This design was run with modified .lib files in place of the original ASAP7 PDK's. Gate delays, capacitances and power were changed (see the excerpt below), so these are not the results of the original ASAP7. The PDK's .lef, .gds and wire RC files are unchanged.

### config.mk
export PLATFORM = asap7
export DESIGN_NAME = ex_muldiv_unit
export DESIGN_NICKNAME = d
export VERILOG_FILES = /design/src/rtl/ex_muldiv_unit.sv
export SDC_FILE = /design/constraint.sdc
export NUM_CORES = 1
export LEC_CHECK = 0
export BUFFER_PORTS_ARGS = -buffer_cell BUFx4_ASAP7_75t_R
export CORE_MARGIN = 2
export CORE_UTILIZATION = 40
export CORNER = WC
export CTS_BUF_LIST = BUFx16f_ASAP7_75t_R
export DETAILED_ROUTE_END_ITERATION = 8
export SKIP_CTS_REPAIR_TIMING = 1
export SLEW_MARGIN = 10
export SYNTH_ARGS = -nofsm -noshare
export SYNTH_HDL_FRONTEND = slang
export SYNTH_SLANG_ARGS = --single-unit
export WC_NLDM_LIB_FILES = /design/modified/asap7sc7p5t_AO_RVT_SS_nldm_211120.lib /design/modified/asap7sc7p5t_INVBUF_RVT_SS_nldm_220122.lib /design/modified/asap7sc7p5t_OA_RVT_SS_nldm_211120.lib /design/modified/asap7sc7p5t_SIMPLE_RVT_SS_nldm_211120.lib /design/modified/asap7sc7p5t_SEQ_RVT_SS_nldm_220123.lib
### constraint.sdc
# times in ps, capacitances in fF
create_clock -name clk -period 1230 [get_ports clk]
set_input_delay 123 -clock clk [delete_from_list [all_inputs] [get_ports clk]]
set_output_delay 123 -clock clk [all_outputs]
set_load 1 [all_outputs]
### src/rtl/ex_muldiv_unit.sv
// Execute-stage HI/LO unit: iterative multiply/divide running in the
// background, owner of the HI/LO registers, MFHI/MFLO/MTHI/MTLO service
// and the stall request toward hazard control.
module ex_muldiv_unit #(
    parameter int WIDTH = 32,
    parameter int ITER  = 32
) (
    input  logic             clk,
    input  logic             rst,
    input  logic             valid,
    input  logic [5:0]       opcode,
    input  logic [5:0]       func,
    input  logic [WIDTH-1:0] opA,
    input  logic [WIDTH-1:0] opB,
    output logic             stall,
    output logic [WIDTH-1:0] result,
    output logic             busy,
    output logic [WIDTH-1:0] hi,
    output logic [WIDTH-1:0] lo
);

    localparam int CW = (ITER > 1) ? $clog2(ITER) : 1;

    typedef enum logic [1:0] {IDLE, RUN, FIX} state_t;

    state_t               state_reg;
    logic [CW-1:0]        count_reg;
    logic [WIDTH-1:0]     b_reg;        // multiplicand or divisor (magnitude)
    logic [2*WIDTH-1:0]   acc_reg;      // {upper, lower}: product or {rem, quot}
    logic                 is_div_reg;
    logic                 neg_a_reg;
    logic                 neg_b_reg;
    logic [WIDTH-1:0]     hi_reg;
    logic [WIDTH-1:0]     lo_reg;

    // Instruction decode (R-type only)
    logic is_r, dec_mul, dec_div, dec_signed, dec_mfhi, dec_mflo, dec_mthi, dec_mtlo;
    assign is_r       = valid && (opcode == 6'h00);
    assign dec_mul    = is_r && ((func == 6'h18) || (func == 6'h19));
    assign dec_div    = is_r && ((func == 6'h1A) || (func == 6'h1B));
    assign dec_signed = !func[0];
    assign dec_mfhi   = is_r && (func == 6'h10);
    assign dec_mflo   = is_r && (func == 6'h12);
    assign dec_mthi   = is_r && (func == 6'h11);
    assign dec_mtlo   = is_r && (func == 6'h13);

    // Operand magnitudes; unsigned ops pass through untouched
    logic             a_neg, b_neg;
    logic [WIDTH-1:0] a_abs, b_abs;
    assign a_neg = dec_signed && opA[WIDTH-1];
    assign b_neg = dec_signed && opB[WIDTH-1];
    assign a_abs = a_neg ? (~opA + 1'b1) : opA;
    assign b_abs = b_neg ? (~opB + 1'b1) : opB;

    // Shift-add multiply step: add multiplicand when the current multiplier bit is set
    logic [WIDTH-1:0]   mul_addend;
    logic [WIDTH:0]     mul_sum;
    logic [2*WIDTH-1:0] mul_next;
    genvar gi;
    generate
        for (gi = 0; gi < WIDTH; gi++) begin : g_addend
            assign mul_addend[gi] = b_reg[gi] & acc_reg[0];
        end
    endgenerate
    assign mul_sum  = {1'b0, acc_reg[2*WIDTH-1:WIDTH]} + {1'b0, mul_addend};
    assign mul_next = {mul_sum, acc_reg[WIDTH-1:1]};

    // Restoring divide step: shift in the next dividend bit, subtract if it fits
    logic [WIDTH:0]     div_sh;
    logic [WIDTH+1:0]   div_diff;
    logic [2*WIDTH-1:0] div_next;
    assign div_sh   = {acc_reg[2*WIDTH-1:WIDTH], acc_reg[WIDTH-1]};
    assign div_diff = {1'b0, div_sh} - {2'b00, b_reg};
    assign div_next = div_diff[WIDTH+1] ? {div_sh[WIDTH-1:0], acc_reg[WIDTH-2:0], 1'b0}
                                        : {div_diff[WIDTH-1:0], acc_reg[WIDTH-2:0], 1'b1};

    // Sign correction; a zero divisor naturally leaves the raw dividend in the remainder
    logic [2*WIDTH-1:0] prod_fix;
    logic [WIDTH-1:0]   quot_fix, rem_fix;
    assign prod_fix = (neg_a_reg ^ neg_b_reg) ? (~acc_reg + 1'b1) : acc_reg;
    assign quot_fix = (b_reg == '0) ? '1 :
                      ((neg_a_reg ^ neg_b_reg) ? (~acc_reg[WIDTH-1:0] + 1'b1) : acc_reg[WIDTH-1:0]);
    assign rem_fix  = neg_a_reg ? (~acc_reg[2*WIDTH-1:WIDTH] + 1'b1) : acc_reg[2*WIDTH-1:WIDTH];

    // FSM, iteration datapath and HI/LO ownership
    always_ff @(posedge clk or negedge rst) begin
        if (!rst) begin
            state_reg  <= IDLE;
            count_reg  <= '0;
            b_reg      <= '0;
            acc_reg    <= '0;
            is_div_reg <= 1'b0;
            neg_a_reg  <= 1'b0;
            neg_b_reg  <= 1'b0;
            hi_reg     <= '0;
            lo_reg     <= '0;
        end else begin
            case (state_reg)
                IDLE: begin
                    if (dec_mul || dec_div) begin
                        state_reg  <= RUN;
                        count_reg  <= '0;
                        b_reg      <= b_abs;
                        acc_reg    <= {{WIDTH{1'b0}}, a_abs};
                        is_div_reg <= dec_div;
                        neg_a_reg  <= a_neg;
                        neg_b_reg  <= b_neg;
                    end
                    if (dec_mthi) hi_reg <= opA;
                    if (dec_mtlo) lo_reg <= opA;
                end
                RUN: begin
                    acc_reg   <= is_div_reg ? div_next : mul_next;
                    count_reg <= count_reg + 1'b1;
                    if (count_reg == CW'(ITER - 1)) state_reg <= FIX;
                end
                FIX: begin
                    state_reg <= IDLE;
                    if (is_div_reg) begin
                        hi_reg <= rem_fix;
                        lo_reg <= quot_fix;
                    end else begin
                        hi_reg <= prod_fix[2*WIDTH-1:WIDTH];
                        lo_reg <= prod_fix[WIDTH-1:0];
                    end
                end
                default: state_reg <= IDLE;
            endcase
        end
    end

    assign busy   = (state_reg != IDLE);
    assign hi     = hi_reg;
    assign lo     = lo_reg;
    assign stall  = busy && (dec_mul || dec_div || dec_mfhi || dec_mflo || dec_mthi || dec_mtlo);
    assign result = dec_mfhi ? hi_reg : (dec_mflo ? lo_reg : '0);

endmodule
### asap7_excerpts/config.mk
# Excerpt of asap7/config.mk
# A value set with ?= is a default, which the design's own settings replace.
export DONT_USE_CELLS          = *x1p*_ASAP7* *xp*_ASAP7*
export DONT_USE_CELLS          += SDF* ICG*
export MIN_ROUTING_LAYER       ?= M2
export MIN_CLK_ROUTING_LAYER   ?= M4
export MAX_ROUTING_LAYER       ?= M7
### asap7_excerpts/tech.lef
# Excerpt of asap7/lef/asap7_tech_1x_201209.lef
LAYER M1
  TYPE ROUTING ;
  DIRECTION VERTICAL ;
  PITCH 0.036 ;
  WIDTH 0.018 ;
END M1
LAYER M2
  TYPE ROUTING ;
  DIRECTION HORIZONTAL ;
  WIDTH 0.018 ;
  PITCH 0.045 0.036 ;
END M2
LAYER M3
  TYPE ROUTING ;
  DIRECTION VERTICAL ;
  PITCH 0.036 ;
  WIDTH 0.018 ;
END M3
LAYER M4
  TYPE ROUTING ;
  DIRECTION HORIZONTAL ;
  PITCH 0.048 ;
  WIDTH 0.024 ;
END M4
LAYER M5
  TYPE ROUTING ;
  DIRECTION VERTICAL ;
  PITCH 0.048 ;
  WIDTH 0.024 ;
END M5
LAYER M6
  TYPE ROUTING ;
  DIRECTION HORIZONTAL ;
  PITCH 0.064 ;
  WIDTH 0.032 ;
END M6
LAYER M7
  TYPE ROUTING ;
  DIRECTION VERTICAL ;
  PITCH 0.064 ;
  WIDTH 0.032 ;
  TYPE ROUTING ;
  DIRECTION VERTICAL ;
END M7
# Excerpt of asap7/lef/asap7sc7p5t_28_R_1x_220121a.lef
SITE asap7sc7p5t
  CLASS CORE ;
  SIZE 0.054 BY 0.270 ;
END asap7sc7p5t
### asap7_excerpts/setRC.tcl
# Excerpt of asap7/setRC.tcl
# kohm/um and fF/um, for estimates until the routed wires are extracted.
set_layer_rc -layer M2 -resistance 4.62311E-02 -capacitance 1.84542E-01
set_layer_rc -layer M3 -resistance 3.63251E-02 -capacitance 1.53955E-01
set_layer_rc -layer M4 -resistance 2.03083E-02 -capacitance 1.89434E-01
set_layer_rc -layer M5 -resistance 1.93005E-02 -capacitance 1.71593E-01
set_layer_rc -layer M6 -resistance 1.18619E-02 -capacitance 1.76146E-01
set_layer_rc -layer M7 -resistance 1.25311E-02 -capacitance 1.47030E-01
set_wire_rc -signal -resistance 3.23151E-02 -capacitance 1.73323E-01
set_wire_rc -clock -resistance 5.13971E-02 -capacitance 1.44549E-01
### asap7_excerpts/modified/cells.lib
/* Modified .lib (not the original ASAP7 values) */
/* An excerpt, not the whole library; the values are the modified ones that the flow read. Cells:
   for some kinds of gate, the type with the most instances after synthesis of run 1. Some cells of
   the worst setup path after synthesis of run 1 are included. Some of that path's arcs have their
   delay table, with only the index points near the path's slews and loads. Where several tables fit
   an arc's edges, the slowest sets its delay; tables that set no delay on this path are left out.
   Further tables are examples, with their first few index points only. All files have the units and
   conditions of the first. Other cells, attributes and tables are omitted. */
/* /design/modified/asap7sc7p5t_AO_RVT_SS_nldm_211120.lib (modified) */
library (asap7sc7p5t_AO_RVT_SS_nldm_211120) {
  delay_model : table_lookup;
  capacitive_load_unit (1,ff);
  leakage_power_unit : "1pW";
  time_unit : "1ps";
  voltage_unit : "1V";
  nom_voltage : 0.63;
  lu_table_template (delay_template_7x7_x1) {
    variable_1 : input_net_transition;
    variable_2 : total_output_net_capacitance;
  }
  cell (AO21x1_ASAP7_75t_R) {
    area : 0.08748;
    leakage_power () {
      value : 3366.65;
    }
    pin (Y) {
      direction : output;
      function : "(A1 * A2) + (B)";
      timing () {
        related_pin : "A2";
        timing_sense : positive_unate;
        timing_type : combinational;
        cell_rise (delay_template_7x7_x1) {
          index_1 ("20, 40");
          index_2 ("0.72, 1.44, 2.88");
          values ( \
            "28.64, 33.7436, 43.1873", \
            "34.1046, 39.2554, 48.6881" \
          );
        }
      }
    }
    pin (A1) {
      direction : input;
      capacitance : 0.42704;
    }
    pin (A2) {
      direction : input;
      capacitance : 0.438449;
    }
    pin (B) {
      direction : input;
      capacitance : 0.439187;
    }
  }
}
/* /design/modified/asap7sc7p5t_INVBUF_RVT_SS_nldm_220122.lib (modified) */
library (asap7sc7p5t_INVBUF_RVT_SS_nldm_211120) {
  lu_table_template (delay_template_7x7_x1) {
    variable_1 : input_net_transition;
    variable_2 : total_output_net_capacitance;
  }
  cell (BUFx2_ASAP7_75t_R) {
    area : 0.0729;
    leakage_power () {
      value : 2828.85;
    }
    pin (Y) {
      direction : output;
      function : "A";
      timing () {
        related_pin : "A";
        timing_sense : positive_unate;
        timing_type : combinational;
        cell_rise (delay_template_7x7_x1) {
          index_1 ("10, 20, 40");
          index_2 ("1.44, 2.88, 5.76");
          values ( \
            "25.7781, 30.9931, 40.3631", \
            "29.2991, 34.467, 43.9431", \
            "35.968, 41.156, 50.6409" \
          );
        }
      }
    }
    pin (A) {
      direction : input;
      capacitance : 0.41533;
    }
  }
  cell (INVx1_ASAP7_75t_R) {
    area : 0.04374;
    leakage_power () {
      value : 1258.74;
    }
    pin (Y) {
      direction : output;
      function : "!A";
      timing () {
        related_pin : "A";
        timing_sense : negative_unate;
        timing_type : combinational;
        cell_fall (delay_template_7x7_x1) {
          index_1 ("80, 160, 320");
          index_2 ("1.44, 2.88");
          values ( \
            "54.5108, 74.407", \
            "74.14, 101.556", \
            "100.555, 139.076" \
          );
        }
      }
    }
    pin (A) {
      direction : input;
      capacitance : 0.457225;
    }
  }
}
/* /design/modified/asap7sc7p5t_OA_RVT_SS_nldm_211120.lib (modified) */
library (asap7sc7p5t_OA_RVT_SS_nldm_211120) {
  lu_table_template (delay_template_7x7_x1) {
    variable_1 : input_net_transition;
    variable_2 : total_output_net_capacitance;
  }
  power_lut_template (power_template_7x7_x1) {
    variable_1 : input_transition_time;
    variable_2 : total_output_net_capacitance;
  }
  cell (OA21x2_ASAP7_75t_R) {
    area : 0.10206;
    leakage_power () {
      value : 4791.71;
    }
    pin (Y) {
      direction : output;
      function : "(A1 * B) + (A2 * B)";
      timing () {
        related_pin : "B";
        timing_sense : positive_unate;
        timing_type : combinational;
        when : "(A1 * !A2)";
        cell_fall (delay_template_7x7_x1) {
          index_1 ("10, 20, 40, 80");
          index_2 ("1.44, 2.88");
          values ( \
            "26.643, 31.1295", \
            "30.3804, 34.8714", \
            "37.3183, 41.8519", \
            "47.5286, 52.336" \
          );
        }
      }
      internal_power () {
        related_pin : "B";
        when : "(!A1 * A2)";
        rise_power (power_template_7x7_x1) {
          index_1 ("5, 10");
          index_2 ("1.44, 2.88, 5.76");
          values ( \
            "0.105994, 0.11065, 0.114988", \
            "0.104511, 0.109003, 0.113416" \
          );
        }
      }
    }
    pin (A1) {
      direction : input;
      capacitance : 0.513005;
    }
    pin (A2) {
      direction : input;
      capacitance : 0.542924;
    }
    pin (B) {
      direction : input;
      capacitance : 0.531608;
    }
  }
}
/* /design/modified/asap7sc7p5t_SIMPLE_RVT_SS_nldm_211120.lib (modified) */
library (asap7sc7p5t_SIMPLE_RVT_SS_nldm_211120) {
  lu_table_template (delay_template_7x7_x1) {
    variable_1 : input_net_transition;
    variable_2 : total_output_net_capacitance;
  }
  power_lut_template (power_template_7x7_x1) {
    variable_1 : input_transition_time;
    variable_2 : total_output_net_capacitance;
  }
  cell (AND2x2_ASAP7_75t_R) {
    area : 0.08748;
    leakage_power () {
      value : 4245.9;
    }
    pin (Y) {
      direction : output;
      function : "(A * B)";
      timing () {
        related_pin : "A";
        timing_sense : positive_unate;
        timing_type : combinational;
        cell_rise (delay_template_7x7_x1) {
          index_1 ("10, 20, 40");
          index_2 ("1.44, 2.88");
          values ( \
            "43.7462, 52.0928", \
            "47.6017, 55.9223", \
            "54.7585, 62.9757" \
          );
        }
      }
    }
    pin (A) {
      direction : input;
      capacitance : 0.362472;
    }
    pin (B) {
      direction : input;
      capacitance : 0.397214;
    }
  }
  cell (FAx1_ASAP7_75t_R) {
    area : 0.20412;
    pin (CON) {
      direction : output;
      function : "(!A * !B) + (!A * !CI) + (!B * !CI)";
      timing () {
        related_pin : "B";
        timing_sense : negative_unate;
        timing_type : combinational;
        when : "(!A * CI)";
        cell_rise (delay_template_7x7_x1) {
          index_1 ("10, 20, 40, 80");
          index_2 ("0.72, 1.44, 2.88");
          values ( \
            "44.0442, 56.8467, 81.9335", \
            "47.6159, 60.5374, 86.1064", \
            "55.7129, 68.6267, 93.8381", \
            "70.8475, 85.6262, 110.781" \
          );
        }
      }
    }
    pin (SN) {
      direction : output;
      function : "(A * B * !CI) + (A * !B * CI) + (!A * B * CI) + (!A * !B * !CI)";
    }
    pin (A) {
      direction : input;
      capacitance : 1.41239;
    }
    pin (B) {
      direction : input;
      capacitance : 1.54541;
    }
    pin (CI) {
      direction : input;
      capacitance : 1.17272;
    }
  }
  cell (MAJx2_ASAP7_75t_R) {
    area : 0.13122;
    leakage_power () {
      value : 2932.81;
    }
    pin (Y) {
      direction : output;
      function : "(A * B) + (A * C) + (B * C)";
    }
    pin (A) {
      direction : input;
      capacitance : 0.466939;
    }
    pin (B) {
      direction : input;
      capacitance : 0.878833;
    }
    pin (C) {
      direction : input;
      capacitance : 0.741402;
    }
  }
  cell (NAND2x1_ASAP7_75t_R) {
    area : 0.08748;
    leakage_power () {
      value : 1550.25;
    }
    pin (Y) {
      direction : output;
      function : "(!A) + (!B)";
    }
    pin (A) {
      direction : input;
      capacitance : 0.795413;
    }
    pin (B) {
      direction : input;
      capacitance : 0.795022;
    }
  }
  cell (NAND3x1_ASAP7_75t_R) {
    area : 0.16038;
    pin (Y) {
      direction : output;
      function : "(!A) + (!B) + (!C)";
      timing () {
        related_pin : "A";
        timing_sense : negative_unate;
        timing_type : combinational;
        cell_rise (delay_template_7x7_x1) {
          index_1 ("20, 40");
          index_2 ("0.72, 1.44, 2.88");
          values ( \
            "20.5056, 25.7376, 36.0344", \
            "26.9985, 33.2575, 43.561" \
          );
        }
      }
    }
    pin (A) {
      direction : input;
      capacitance : 1.03656;
    }
    pin (B) {
      direction : input;
      capacitance : 1.00715;
    }
    pin (C) {
      direction : input;
      capacitance : 0.962581;
    }
  }
  cell (NOR2x1_ASAP7_75t_R) {
    area : 0.08748;
    leakage_power () {
      value : 2975.57;
    }
    pin (Y) {
      direction : output;
      function : "(!A * !B)";
      timing () {
        related_pin : "A";
        timing_sense : negative_unate;
        timing_type : combinational;
        cell_rise (delay_template_7x7_x1) {
          index_1 ("5, 10, 20");
          index_2 ("0.72, 1.44");
          values ( \
            "25.1005, 33.4706", \
            "28.0382, 36.4705", \
            "33.124, 41.6192" \
          );
        }
      }
    }
    pin (A) {
      direction : input;
      capacitance : 0.808576;
    }
    pin (B) {
      direction : input;
      capacitance : 0.821862;
    }
  }
  cell (OR3x1_ASAP7_75t_R) {
    area : 0.08748;
    leakage_power () {
      value : 1442.09;
    }
    pin (Y) {
      direction : output;
      function : "(A) + (B) + (C)";
    }
    pin (A) {
      direction : input;
      capacitance : 0.653523;
    }
    pin (B) {
      direction : input;
      capacitance : 0.607975;
    }
    pin (C) {
      direction : input;
      capacitance : 0.608595;
    }
  }
  cell (OR4x1_ASAP7_75t_R) {
    area : 0.10206;
    pin (Y) {
      direction : output;
      function : "(A) + (B) + (C) + (D)";
      timing () {
        related_pin : "D";
        timing_sense : positive_unate;
        timing_type : combinational;
        cell_fall (delay_template_7x7_x1) {
          index_1 ("40, 80");
          index_2 ("0.72, 1.44");
          values ( \
            "77.3569, 85.137", \
            "84.0999, 91.9792" \
          );
        }
      }
    }
    pin (A) {
      direction : input;
      capacitance : 0.659246;
    }
    pin (B) {
      direction : input;
      capacitance : 0.606757;
    }
    pin (C) {
      direction : input;
      capacitance : 0.601965;
    }
    pin (D) {
      direction : input;
      capacitance : 0.624686;
    }
  }
  cell (TIEHIx1_ASAP7_75t_R) {
    area : 0.04374;
    leakage_power () {
      value : 2.48274;
    }
    pin (H) {
      direction : output;
      function : "1";
    }
  }
  cell (XNOR2x2_ASAP7_75t_R) {
    area : 0.16038;
    leakage_power () {
      value : 6363.12;
    }
    pin (Y) {
      direction : output;
      function : "(A * B) + (!A * !B)";
      timing () {
        related_pin : "A";
        timing_sense : positive_unate;
        timing_type : combinational;
        when : "B";
        cell_rise (delay_template_7x7_x1) {
          index_1 ("5, 10");
          index_2 ("1.44, 2.88, 5.76");
          values ( \
            "35.7707, 42.3723, 53.7785", \
            "37.2553, 43.8591, 55.2665" \
          );
        }
      }
      internal_power () {
        related_pin : "B";
        when : "!A";
        rise_power (power_template_7x7_x1) {
          index_1 ("5, 10, 20");
          index_2 ("1.44, 2.88, 5.76");
          values ( \
            "0.27327, 0.277169, 0.280943", \
            "0.27077, 0.274586, 0.278375", \
            "0.268303, 0.272142, 0.275949" \
          );
        }
      }
    }
    pin (A) {
      direction : input;
      capacitance : 1.03752;
    }
    pin (B) {
      direction : input;
      capacitance : 0.98761;
    }
  }
}
/* /design/modified/asap7sc7p5t_SEQ_RVT_SS_nldm_220123.lib (modified) */
library (asap7sc7p5t_SEQ_RVT_SS_nldm_220123) {
  lu_table_template (delay_template_7x7) {
    variable_1 : input_net_transition;
    variable_2 : total_output_net_capacitance;
  }
  power_lut_template (passive_power_template_7x1) {
    variable_1 : input_transition_time;
  }
  cell (DFFASRHQNx1_ASAP7_75t_R) {
    area : 0.37908;
    leakage_power () {
      value : 9009.88;
    }
    pin (QN) {
      direction : output;
      function : "IQN";
      timing () {
        related_pin : "CLK";
        timing_sense : non_unate;
        timing_type : rising_edge;
        cell_fall (delay_template_7x7) {
          index_1 ("5, 10");
          index_2 ("0.72, 1.44");
          values ( \
            "143.015, 159.663", \
            "146.276, 162.962" \
          );
        }
      }
    }
    pin (CLK) {
      direction : input;
      capacitance : 0.464361;
      internal_power () {
        when : "(!D * !RESETN * !SETN * !QN)";
        rise_power (passive_power_template_7x1) {
          index_1 ("5, 10");
          values ( \
            "0.208023, 0.206482" \
          );
        }
      }
    }
    pin (D) {
      direction : input;
      capacitance : 0.564758;
    }
    pin (RESETN) {
      direction : input;
      capacitance : 0.753307;
    }
    pin (SETN) {
      direction : input;
      capacitance : 1.09826;
    }
    ff (IQN,IQNN) {
      clear : "!SETN";
      clocked_on : "CLK";
      next_state : "!D";
      preset : "!RESETN";
    }
  }
}
The following results are with the modified .lib, not the original.
# Cells and area after synthesis of run 1, for the excerpt's cell types
synth_cells_by_type:
  columns: ["lib_cell", "n", "area_um2"]
  rows:
  - ["BUFx2", 223, 16.257]
  - ["XNOR2x2", 192, 30.793]
  - ["AO21x1", 188, 16.446]
  - ["OA21x2", 181, 18.473]
  - ["NAND2x1", 178, 15.571]
  - ["DFFASRHQNx1", 170, 64.444]
  - ["INVx1", 164, 7.173]
  - ["AND2x2", 123, 10.760]
  - ["OR3x1", 87, 7.611]
  - ["NOR2x1", 75, 6.561]
  - ["OR4x1", 38, 3.878]
  - ["MAJx2", 37, 4.855]
  - ["NAND3x1", 5, 0.802]
  - ["FAx1", 2, 0.408]
  - ["TIEHIx1", 1, 0.044]
  - ["other types (27)", 637, 78.455]
  - ["all cells", 2301, 282.531]

# Slew, load and delay along the worst setup path after synthesis of run 1
# Ideal clock, no wire load.
synth_path_start:
  path_type: "register to register"
  launch_clock_arrival_ps: 0.0
synth_path_arcs:
  columns: ["lib_cell", "arc", "edges", "input_transition_ps", "output_load_fF", "arc_delay_ps", "out_arrival_ps"]
  rows:
  - ["DFFASRHQNx1", "CLK -> QN", "rise -> fall", 0.0, 1.37, 154.7, 154.7]
  - ["BUFx2", "A -> Y", "fall -> fall", 78.1, 6.44, 64.1, 218.8]
  - ["BUFx2", "A -> Y", "fall -> fall", 39.7, 6.66, 53.5, 272.3]
  - ["BUFx2", "A -> Y", "fall -> fall", 39.2, 6.20, 52.3, 324.6]
  - ["BUFx2", "A -> Y", "fall -> fall", 37.1, 4.98, 48.4, 373.0]
  - ["BUFx2", "A -> Y", "fall -> fall", 31.4, 5.74, 48.5, 421.4]
  - ["BUFx2", "A -> Y", "fall -> fall", 34.8, 7.57, 54.1, 475.6]
  - ["OR3x1", "A -> Y", "fall -> fall", 43.4, 1.95, 71.7, 547.3]
  - ["FAx1", "B -> CON", "fall -> rise", 40.0, 1.44, 68.7, 616.0]
  - ["INVx1", "A -> Y", "rise -> fall", 117.0, 1.94, 71.7, 687.7]
  - ["OR4x1", "D -> Y", "fall -> fall", 78.1, 0.53, 81.7, 769.4]
  - ["OA21x2", "B -> Y", "fall -> fall", 26.1, 1.23, 31.8, 801.2]
  - ["AO21x1", "A2 -> Y", "fall -> fall", 16.8, 1.20, 34.1, 835.3]
  - ["AO21x1", "A1 -> Y", "fall -> fall", 19.5, 1.48, 37.9, 873.2]
  - ["NAND3x1", "A -> Y", "fall -> rise", 22.1, 1.15, 24.4, 897.6]
  - ["AND2x2", "A -> Y", "rise -> rise", 38.4, 2.12, 58.1, 955.7]
  - ["AO21x1", "A2 -> Y", "rise -> rise", 34.6, 1.07, 35.1, 990.8]
  - ["AO221x1", "B2 -> Y", "rise -> rise", 22.1, 0.36, 33.9, 1024.7]
  - ["AO32x1", "A3 -> Y", "rise -> rise", 16.5, 0.42, 32.8, 1057.5]
  - ["BUFx2", "A -> Y", "rise -> rise", 19.4, 0.56, 25.9, 1083.4]
synth_path_end:
  arrival_time_ps: 1083.4
  t_required_ps: 1170.8
  setup_slack_ps: 87.4

The following results are with the modified .lib, not the original.
==> results.md, run 1 <==
* Worst reg2reg setup slack at 158 ps
* Clock Path Buffers at 2
* Initial DRC count at 573
* RSZ-0062 raised after global routing: no
* Top-area cell type share of the netlist area at 22.8%
* Via count at 23,300
* Via-to-Cell Ratio at 8.33
* Worst skew pair latency at 83 ps
* Drt total wl at 8.68 mm
* Setup tns final at 0 ps
* Synthesized area at 283 sq um
* Fillers at 3,601
* Crit start category: register
* Top_reg_cell synth: DFFASRHQNx1
* Area growth syn-to-layout at 12.3%
* Die Y-Extent at 30.6 um
* Synth warn at 1
* I/O pin count at 177
* Average size of a mapped cell at 0.123 sq um
* Relative slew slack at 19.2%
* Rows at 97
* Largest net degree at the start of global routing at 79
* Measured slew at the worst slew-check pin at 259 ps
* Tmin final at 1072 ps
* DP Wirelength at 6.63 mm
* Number of setup violations in the final report at 0
* Final Cycle Share at 87.1%
* Worst Slack Setup Final at 158 ps
* CP max FO at 5
* Routed Antenna Nets at 0
* Critical path arrival at 1135 ps
* Ratio of cells with drive above 1 in the final layout at 43.8%
* Cell variety after synth at 42
* Commonest cells post-synth: 223 x BUFx2, 192 x XNOR2x2, 188 x AO21x1, 181 x OA21x2, 178 x NAND2x1
* H-tree lvl count at 4
* Finished Cell Area at 317 sq um
* Reg clk slew, reported paths at 21 ps
* Gate Count Post-Synth at 2,301
* Final Wtd Congestion at 0.617
* Full die area at 935 sq um
* Port buffer count at 176
* Cell count of the worst reg-to-reg path at 13
* Total power at 0.690 mW
* Final Hold Fails at 0
* Pre-CTS WS at 183 ps
* Endpoint class of the critical path: register
* P_leak at 7600 nW
* HP Class: in2async
* Peak VDD IR at 1.22 mV
* Slew Viols, Final at 0
* Num CTS Buffers at 17
* CTS Root Cell: BUFx16f
* Post-synth top area cell: DFFASRHQNx1
* Layout Cells excl Fill at 2,802
* Worst R2R Start: b_reg[0]$_DFFE_PN0P_
* GRT Total Usage at 10.9%
* Outcome: finished clean
* CTS tree: built
* Clock sink count at 170
* Cell Area, Placed at 308 sq um
* Nets at 2,628
* Global-route wire length before repair at 12.6 mm
* Max_cap viols at 0
* Drt drc at 0
* CP Class: reg2reg
* CORE AREA at 694 sq um
* Placed Cells at 2,771
* N_diodes at 0
* Sequential-to-total area share from yosys stat at 22.8%
* Residual overflow from global routing at 0
* Vias in the first global route at 20,400
* Capture point of the worst reg-to-reg path: acc_reg[52]$_DFFE_PN0P_
* Crit path required time at 1293 ps
* Initial core utilization at 40.7%
* Fmax at 0.933 GHz
* DR pass1 iterations at 5
* Most used standard cell by instance count after synthesis: BUFx2
* Fraction of registers with async set/reset at 100%
* Wire per inst at 3.10 um
* Synth top area cells: DFFASRHQNx1 23%, XNOR2x2 11%, OA21x2 6.5%
* Synthesis-stage register bit count at 170
* Largest register FFs at 64
* PD cells at 2170 nW/um^2
* Clk_skew at 7.60 ps
* Die X at 30.6 um
==> critical path, cell delays in order (launching register included) <==
cell and delay, ps:
DFFASRHQNx1 195, INVx1 95, AND2x2 78, FAx1 81, AND2x2 93, AO221x1 60
AO221x1 53, OA211x2 60, AO21x1 51, AO31x2 45, XNOR2x2 51, AND3x1 59
XNOR2x2 65, AO222x2 62
==> metrics by stage <==
stage	hold slack (ps)	util [%]
final	6.63	45.7
after global routing	1.81	45.7
after CTS	7.43	45.7
after detailed placement	111	44.4
after global placement	112	44.4
after floorplan	72.7	-
==> cell usage in the layout, fill, tap and decap left out, drive strengths merged, types with 85 or more instances in the layout <==
cell type  count
XNOR2        192
OA211         85
BUF          299
AO21         188
OR3           87
INV          170
NAND2        178
TIEHI        170
OA21         181
AND2         123
DFFASRHQN    170
AND3          95
==> final cells by class <==
class / instances / area [sq um] / share of cell area [%]
sequential: 170 / 64.4 / 20.3
tie: 170 / 7.44 / 2.34
inverter: 164 / 7.26 / 2.29
timing repair buffer: 282 / 27.7 / 8.74
clock inverter: 14 / 3.27 / 1.03
tap: 243 / 7.09 / 2.23
clock buffer: 17 / 5.45 / 1.72
multi-input combinational: 1742 / 194 / 61.3
==> kinds of logic (layout without fill, tap and decap cells) <==
family | after synthesis | count (layout) | synth area share (%)
AO/OA/AOI/OAI | 715 | 715 | 29.1
XOR/XNOR | 240 | 240 | 13.6
adder cells (fa/ha/maj) | 39 | 39 | 1.86
buffers and inverters | 388 | 477 | 8.33
flip-flops | 170 | 170 | 22.8
other | 1 | 170 | 0.0155
AND/OR/NAND/NOR | 748 | 748 | 24.2
==> per-layer routing <==
metal	global-route usage, %	vias to the layer above	routed length (um)
M1	-	8367	-
M2	24.6	13100	3150
M4	3.68	163	1020
M6	0	0	0
M3	22.1	1694	4240
M5	2.50	2	264
M7	0	-	0
==> power breakdown <==
part           switching [mW]  internal (mW)  total [mW]  leakage, nW
Combinational           0.230          0.181       0.418         6470
Clock                  0.0628         0.0646       0.128          234
Sequential             0.0212          0.122       0.144          890
Total                   0.314          0.368       0.690         7600
==> how the worst max path moves through the flow <==
stage                                 from                       to  cells after the start
floorplan           acc_reg[0]$_DFFE_PN0P_  acc_reg[63]$_DFFE_PN0P_                     19
global placement                    opB[3]    b_reg[30]$_DFFE_PN0P_                     11
detailed placement    b_reg[0]$_DFFE_PN0P_  acc_reg[52]$_DFFE_PN0P_                     13
CTS                   b_reg[0]$_DFFE_PN0P_  acc_reg[52]$_DFFE_PN0P_                     13
global route          b_reg[0]$_DFFE_PN0P_  acc_reg[52]$_DFFE_PN0P_                     13
finish                b_reg[0]$_DFFE_PN0P_  acc_reg[52]$_DFFE_PN0P_                     13
(Power assumes the default switching activity.)
==> run 2: changes to the inputs <==
--- a/config.mk
+++ b/config.mk
@@ -11,6 +11,7 @@
 export CORNER = WC
 export CTS_BUF_LIST = BUFx16f_ASAP7_75t_R
 export DETAILED_ROUTE_END_ITERATION = 8
+export PLACE_DENSITY = 0.68
 export SKIP_CTS_REPAIR_TIMING = 1
 export SLEW_MARGIN = 10
 export SYNTH_ARGS = -nofsm -noshare
The following results are with the modified .lib, not the original.
==> results.md, run 2 (synthesis results as in run 1) <==
* Area growth syn-to-layout at 12.1% (was 12.3%)
* CTS tree: built (unchanged)
* Number of setup violations in the final report at 0 (unchanged)
* Ratio of cells with drive above 1 in the final layout at 43.7% (was 43.8%)
* Combined area of the multi-input logic cells at 194 sq um (unchanged)
* Endpoint class of the critical path: register (unchanged)
* GRT Total Usage at 10.3% (was 10.9%)
* CORE AREA at 694 sq um (unchanged)
* Tmin final at 1129 ps (was 1072 ps)
* Drt drc at 0 (unchanged)
* HP Class: in2async (unchanged)
* Final Cycle Share at 91.8% (was 87.1%)
* Num CTS Buffers at 17 (unchanged)
* Fillers at 3,491 (was 3,601)
* Setup tns final at 0 ps (unchanged)
* DR pass1 iterations at 5 (unchanged)
* Die X at 30.6 um (unchanged)
* Critical path's slowest cell: DFFASRHQNx1 (unchanged)
* Via-to-Cell Ratio at 8.39 (was 8.33)
* CP max FO at 8 (was 5)
* Full die area at 935 sq um (unchanged)
* Initial core utilization at 40.7% (unchanged)
* Capture point of the worst reg-to-reg path: hi[29]$_DFFE_PN0P_ (was acc_reg[52]$_DFFE_PN0P_)
* Cell chain of the critical path: AND5x1 > AND3x1 > AND5x1 > AND3x1 > AND4x1 > OA21x2 > AND2x2 > OR3x1 > AND5x1 > AO21x1 (was INVx1 > AND2x2 > FAx1 > AND2x2 > AO221x1 > AO221x1 > OA211x2 > AO21x1 > AO31x2 > XNOR2x2 > AND3x1 > XNOR2x2 > AO222x2)
* Cell count of the worst reg-to-reg path at 10 (was 13)
* Via count at 23,500 (was 23,300)
* Initial DRC count at 650 (was 573)
* Rows at 97 (unchanged)
* Most common cell after layout, fill and taps aside: XNOR2x2 (unchanged)
* Largest net degree at the start of global routing at 79 (unchanged)
* Crit path required time at 1255 ps (was 1293 ps)
* Worst reg2reg setup slack at 101 ps (was 158 ps)
* Pre-CTS WS at 124 ps (was 183 ps)
* Measured slew at the worst slew-check pin at 243 ps (was 259 ps)
* PD cells at 2180 nW/um^2 (was 2170 nW/um^2)
* Worst path depth at 10 (was 13)
* Worst skew pair latency at 84 ps (was 83 ps)
* Reg clk slew, reported paths at 20 ps (was 21 ps)
* Final Wtd Congestion at 0.640 (was 0.617)
* Global-route wire length before repair at 12.1 mm (was 12.6 mm)
* Clock Path Buffers at 2 (unchanged)
* Routed Antenna Nets at 0 (unchanged)
* Peak VDD IR at 1.11 mV (was 1.22 mV)
* Slew Viols, Final at 0 (unchanged)
* Setup crit end: hi[29]$_DFFE_PN0P_ (was acc_reg[52]$_DFFE_PN0P_)
* CP Class: reg2reg (unchanged)
* Final Hold Fails at 0 (unchanged)
* CTS Root Cell: BUFx16f (unchanged)
* Nets at 2,620 (was 2,628)
* Clk_skew at 9.47 ps (was 7.60 ps)
* Number of buffer and inverter stages on the critical path at 0 (was 1)
* Clock sink count at 170 (unchanged)
* Largest register FFs at 64 (unchanged)
* Sequential Area at 64.4 sq um (unchanged)
* Worst R2R Start: acc_reg[1]$_DFFE_PN0P_ (was b_reg[0]$_DFFE_PN0P_)
* Wire per inst at 2.98 um (was 3.10 um)
* Crit start category: register (unchanged)
* Commonest non-fill, non-tap cells in the layout: 192 x XNOR2x2, 188 x AO21x1, 181 x OA21x2, 178 x NAND2x1, 175 x BUFx4 (unchanged)
* Worst Slack Setup Final at 101 ps (was 158 ps)
* Die Y-Extent at 30.6 um (unchanged)
* P_leak at 7590 nW (was 7600 nW)
* Most frequent CP cell: AND5x1
* Max_cap viols at 0 (unchanged)
* N_diodes at 0 (unchanged)
* Max incr delay on CP at 217 ps (was 195 ps)
* Vias in the first global route at 20,300 (was 20,400)
* Total power at 0.690 mW (about the same)
* DP Wirelength at 6.31 mm (was 6.63 mm)
* Crit path from: acc_reg[1]$_DFFE_PN0P_ (was b_reg[0]$_DFFE_PN0P_)
* Port buffer count at 176 (unchanged)
* Relative slew slack at 24.1% (was 19.2%)
* Residual overflow from global routing at 0 (unchanged)
* RSZ-0062 raised after global routing: no (unchanged)
* I/O pin count at 177 (unchanged)
* Outcome: finished clean (unchanged)
* Drt total wl at 8.33 mm (was 8.68 mm)
* Fmax at 0.885 GHz (was 0.933 GHz)
* Cell Area, Placed at 308 sq um (about the same)
* CP delay by family, top: simple AND/OR/NAND/NOR gates (was compound AO/OA/AOI/OAI gates)
* Finished Cell Area at 317 sq um (about the same)
* H-tree lvl count at 4 (unchanged)
* Critical path arrival at 1155 ps (was 1135 ps)
==> run 2: changes by cell type in the layout (fill, tap and decap cells not counted), moves of 2 or more <==
| cell | previous run | this run |
|---|---|---|
| BUFx6f | 7 | 9 |
| BUFx3 | 99 | 89 |
| CKINVDCx5p33 | 3 | 1 |
| INVx2 | 1 | 3 |
| CKINVDCx10 | 1 | 3 |
==> run 2: per-stage QoR <==
stage / hold slack (ps) / utilization (%) / instances
floorplan: 72.7 / - / 2470
global placement: 122 / 44.3 / 2763
detailed placement: 120 / 44.3 / 2763
CTS: 19.4 / 45.6 / 2795
global route: 6.36 / 45.6 / 2795
finish: 8.72 / 45.6 / 2795
==> run 2: worst reg2reg max path, stage delays in order, from the launching register on <==
cell	delay, ps
DFFASRHQNx1	217
AND5x1	155
AND3x1	129
AND5x1	146
AND3x1	83
AND4x1	77
OA21x2	45
AND2x2	62
OR3x1	39
AND5x1	89
AO21x1	30
==> run 2: report_power, final <==
part	internal, mW	switching, mW	total [mW]
Clock	0.0680	0.0631	0.131
Combinational	0.181	0.225	0.412
Sequential	0.122	0.0243	0.147
Total	0.370	0.312	0.690
==> run 2: how the worst min path moves through the flow <==
stage          start                      to  slack (ps)  depth (start not counted)
2_1_floorplan    rst  acc_reg[0]$_DFFE_PN0P_          73                          0
5_1_grt          rst       lo[5]$_DFFE_PN0P_           6                          1
6_report         rst       lo[6]$_DFFE_PN0P_           9                          1
3_3_place_gp     rst       lo[4]$_DFFE_PN0P_         122                          1
3_5_place_dp     rst       lo[6]$_DFFE_PN0P_         120                          1
4_1_cts          rst       lo[6]$_DFFE_PN0P_          19                          1
==> run 2: final cells by class <==
cell class	instances	area share, %
Clock buffer	18	1.82
Clock inverter	14	1.01
Inverter	164	2.29
Multi-Input combinational cell	1742	61.4
Sequential cell	170	20.3
Tap cell	243	2.24
Tie cell	170	2.35
Timing Repair Buffer	274	8.56
==> run 2: metal layers <==
| metal | wire, um | vias up | global-route usage (%) |
|---|---|---|---|
| M1 | - | 8352 | - |
| M2 | 2930 | 13200 | 23.9 |
| M3 | 4090 | 1781 | 21.2 |
| M4 | 1070 | 151 | 2.87 |
| M5 | 234 | 4 | 2.36 |
| M6 | 7 | 0 | 0 |
| M7 | 0 | - | 0 |
==> run 3: changes to the inputs <==
--- a/config.mk
+++ b/config.mk
@@ -9,7 +9,7 @@
 export CORE_MARGIN = 2
 export CORE_UTILIZATION = 40
 export CORNER = WC
-export CTS_BUF_LIST = BUFx16f_ASAP7_75t_R
+export CTS_BUF_LIST = BUFx2_ASAP7_75t_R BUFx4_ASAP7_75t_R BUFx8_ASAP7_75t_R
 export DETAILED_ROUTE_END_ITERATION = 8
 export PLACE_DENSITY = 0.68
 export SKIP_CTS_REPAIR_TIMING = 1
The following results are with the modified .lib, not the original.
==> results.md, run 3 (synthesis results as in run 1) <==
* N_diodes at 0 (unchanged)
* Clock sink count at 170 (unchanged)
* Switching share of power at 47.1% (was 45.2%)
* CTS Root Cell: BUFx8 (was BUFx16f)
* Largest register FFs at 64 (unchanged)
* CP max FO at 8 (unchanged)
* Peak VDD IR at 0.811 mV (was 1.11 mV)
* Number of setup violations in the final report at 0 (unchanged)
* Final Hold Fails at 0 (unchanged)
* CP delay by family, top: simple AND/OR/NAND/NOR gates (unchanged)
* DP Wirelength at 6.31 mm (unchanged)
* Reg clk slew, reported paths at 32 ps (was 20 ps)
* Endpoint class of the critical path: register (unchanged)
* Port buffer count at 176 (unchanged)
* Final Cycle Share at 91.7% (was 91.8%)
* PD cells at 2070 nW/um^2 (was 2180 nW/um^2)
* I/O pin count at 177 (unchanged)
* Drt total wl at 8.33 mm (about the same)
* Crit path from: acc_reg[1]$_DFFE_PN0P_ (unchanged)
* Setup tns final at 0 ps (unchanged)
* Routed Antenna Nets at 0 (unchanged)
* Relative slew slack at 24.2% (was 24.1%)
* Max_cap viols at 0 (unchanged)
* Die Y-Extent at 30.6 um (unchanged)
* Die X at 30.6 um (unchanged)
* Slew Viols, Final at 0 (unchanged)
* Seq pwr share at 22.5% (was 21.3%)
* RSZ-0062 raised after global routing: no (unchanged)
* Post-layout util at 45.2% (was 45.6%)
* CORE AREA at 694 sq um (unchanged)
* Crit path required time at 1278 ps (was 1255 ps)
* Tmin final at 1128 ps (was 1129 ps)
* Most frequent CP cell: AND5x1 (unchanged)
* Finished Cell Area at 314 sq um (was 317 sq um)
* Via-to-Cell Ratio at 8.42 (was 8.39)
* GRT Total Usage at 10.3% (about the same)
* Full die area at 935 sq um (unchanged)
* P_leak at 7490 nW (was 7590 nW)
* Initial core utilization at 40.7% (unchanged)
* Residual overflow from global routing at 0 (unchanged)
* Cell Area, Placed at 308 sq um (unchanged)
* Clock share of power at 14.2% (was 19.0%)
* Measured slew at the worst slew-check pin at 243 ps (about the same)
* DR pass1 iterations at 4 (was 5)
* Most common cell after layout, fill and taps aside: XNOR2x2 (unchanged)
* CTS tree: built (unchanged)
* Final Wtd Congestion at 0.640 (unchanged)
* Layout Cells excl Fill at 2,796 (was 2,795)
* Max incr delay on CP at 224 ps (was 217 ps)
* Worst skew pair latency at 98 ps (was 84 ps)
* H-tree lvl count at 4 (unchanged)
* Placed Cells at 2,763 (unchanged)
* Nets at 2,621 (was 2,620)
* Clock Path Buffers at 2 (unchanged)
* Fillers at 3,500 (was 3,491)
* Comb pwr share at 63.3% (was 59.7%)
* Num CTS Buffers at 17 (unchanged)
* Area growth syn-to-layout at 11.2% (was 12.1%)
* Commonest non-fill, non-tap cells in the layout: 192 x XNOR2x2, 188 x AO21x1, 181 x OA21x2, 178 x NAND2x1, 175 x BUFx4 (unchanged)
* Largest net degree at the start of global routing at 79 (unchanged)
* Critical path's slowest cell: DFFASRHQNx1 (unchanged)
* Worst R2R Start: acc_reg[1]$_DFFE_PN0P_ (unchanged)
* Sw power at 0.307 mW (was 0.312 mW)
* HP Class: in2async (unchanged)
* Fmax at 0.887 GHz (was 0.885 GHz)
* Initial DRC count at 652 (was 650)
* Cell chain of the critical path: AND5x1 > AND3x1 > AND5x1 > AND3x1 > AND4x1 > OA21x2 > AND2x2 > OR3x1 > AND5x1 > AO21x1 (unchanged)
* Clk_skew at 7.39 ps (was 9.47 ps)
* Rows at 97 (unchanged)
* Drt drc at 0 (unchanged)
* Crit start category: register (unchanged)
* CP Class: reg2reg (unchanged)
* Outcome: finished clean (unchanged)
* Wire per inst at 2.98 um (about the same)
* Via count at 23,500 (about the same)
* Number of buffer and inverter stages on the critical path at 0 (unchanged)
* Global-route wire length before repair at 12.1 mm (about the same)
* Critical path arrival at 1175 ps (was 1155 ps)
* Vias in the first global route at 20,300 (about the same)
* Int Power at 0.337 mW (was 0.370 mW)
* Ratio of cells with drive above 1 in the final layout at 43.7% (about the same)
-- run 3: cell count changes in the layout (fill, tap and decap cells not counted), sizes merged --
cell / change
INV: +1
-- run 3: metrics by stage --
stage                     hold slack, ps  total power [mW]  worst slack [ps]
final                               13.3             0.651               102
after global routing                4.47             0.673              89.7
after CTS                          -4.29             0.645               120
after detailed placement             120             0.553               124
after global placement               122             0.548               138
after floorplan                     72.7             0.486              87.4
-- run 3: metal layers --
layer	vias up	GRT usage [%]	routed length [um]
M7	-	0	0
M6	0	0	8
M5	7	2.28	231
M4	140	2.79	1040
M3	1809	21.1	4080
M2	13200	24.1	2970
M1	8354	-	-
-- run 3: power groups by stage --
stage	clock network, mW	logic (mW)	registers, mW
after floorplan	0	0.351	0.134
after global placement	0	0.400	0.148
after detailed placement	0	0.404	0.148
after CTS	0.0933	0.406	0.146
after global routing	0.0980	0.427	0.148
final	0.0925	0.412	0.147
-- run 3: final timing paths --
path / endpoint / slack, ps / cells after the start
min: lo[6]$_DFFE_PN0P_ / 13 / 2
max in group asynchronous: acc_reg[57]$_DFFE_PN0P_ / 999 / 3
max reg2reg: hi[29]$_DFFE_PN0P_ / 102 / 10
min in group clk: b_reg[29]$_DFFE_PN0P_ / 51 / 3
min reg2reg: b_reg[29]$_DFFE_PN0P_ / 147 / 1
max: hi[29]$_DFFE_PN0P_ / 102 / 10
-- run 3: layout make-up --
class                   count  area, sq um  area share (%)
multi-input cells        1742          194            61.9
flip-flops and latches    170         64.4            20.5
repair buffers            275         27.2            8.66
tie cells                 170         7.44            2.37
inverters                 164         7.26            2.31
well taps                 243         7.09            2.26
clock inverters            15         3.30            1.05
clock buffers              17         2.97           0.947
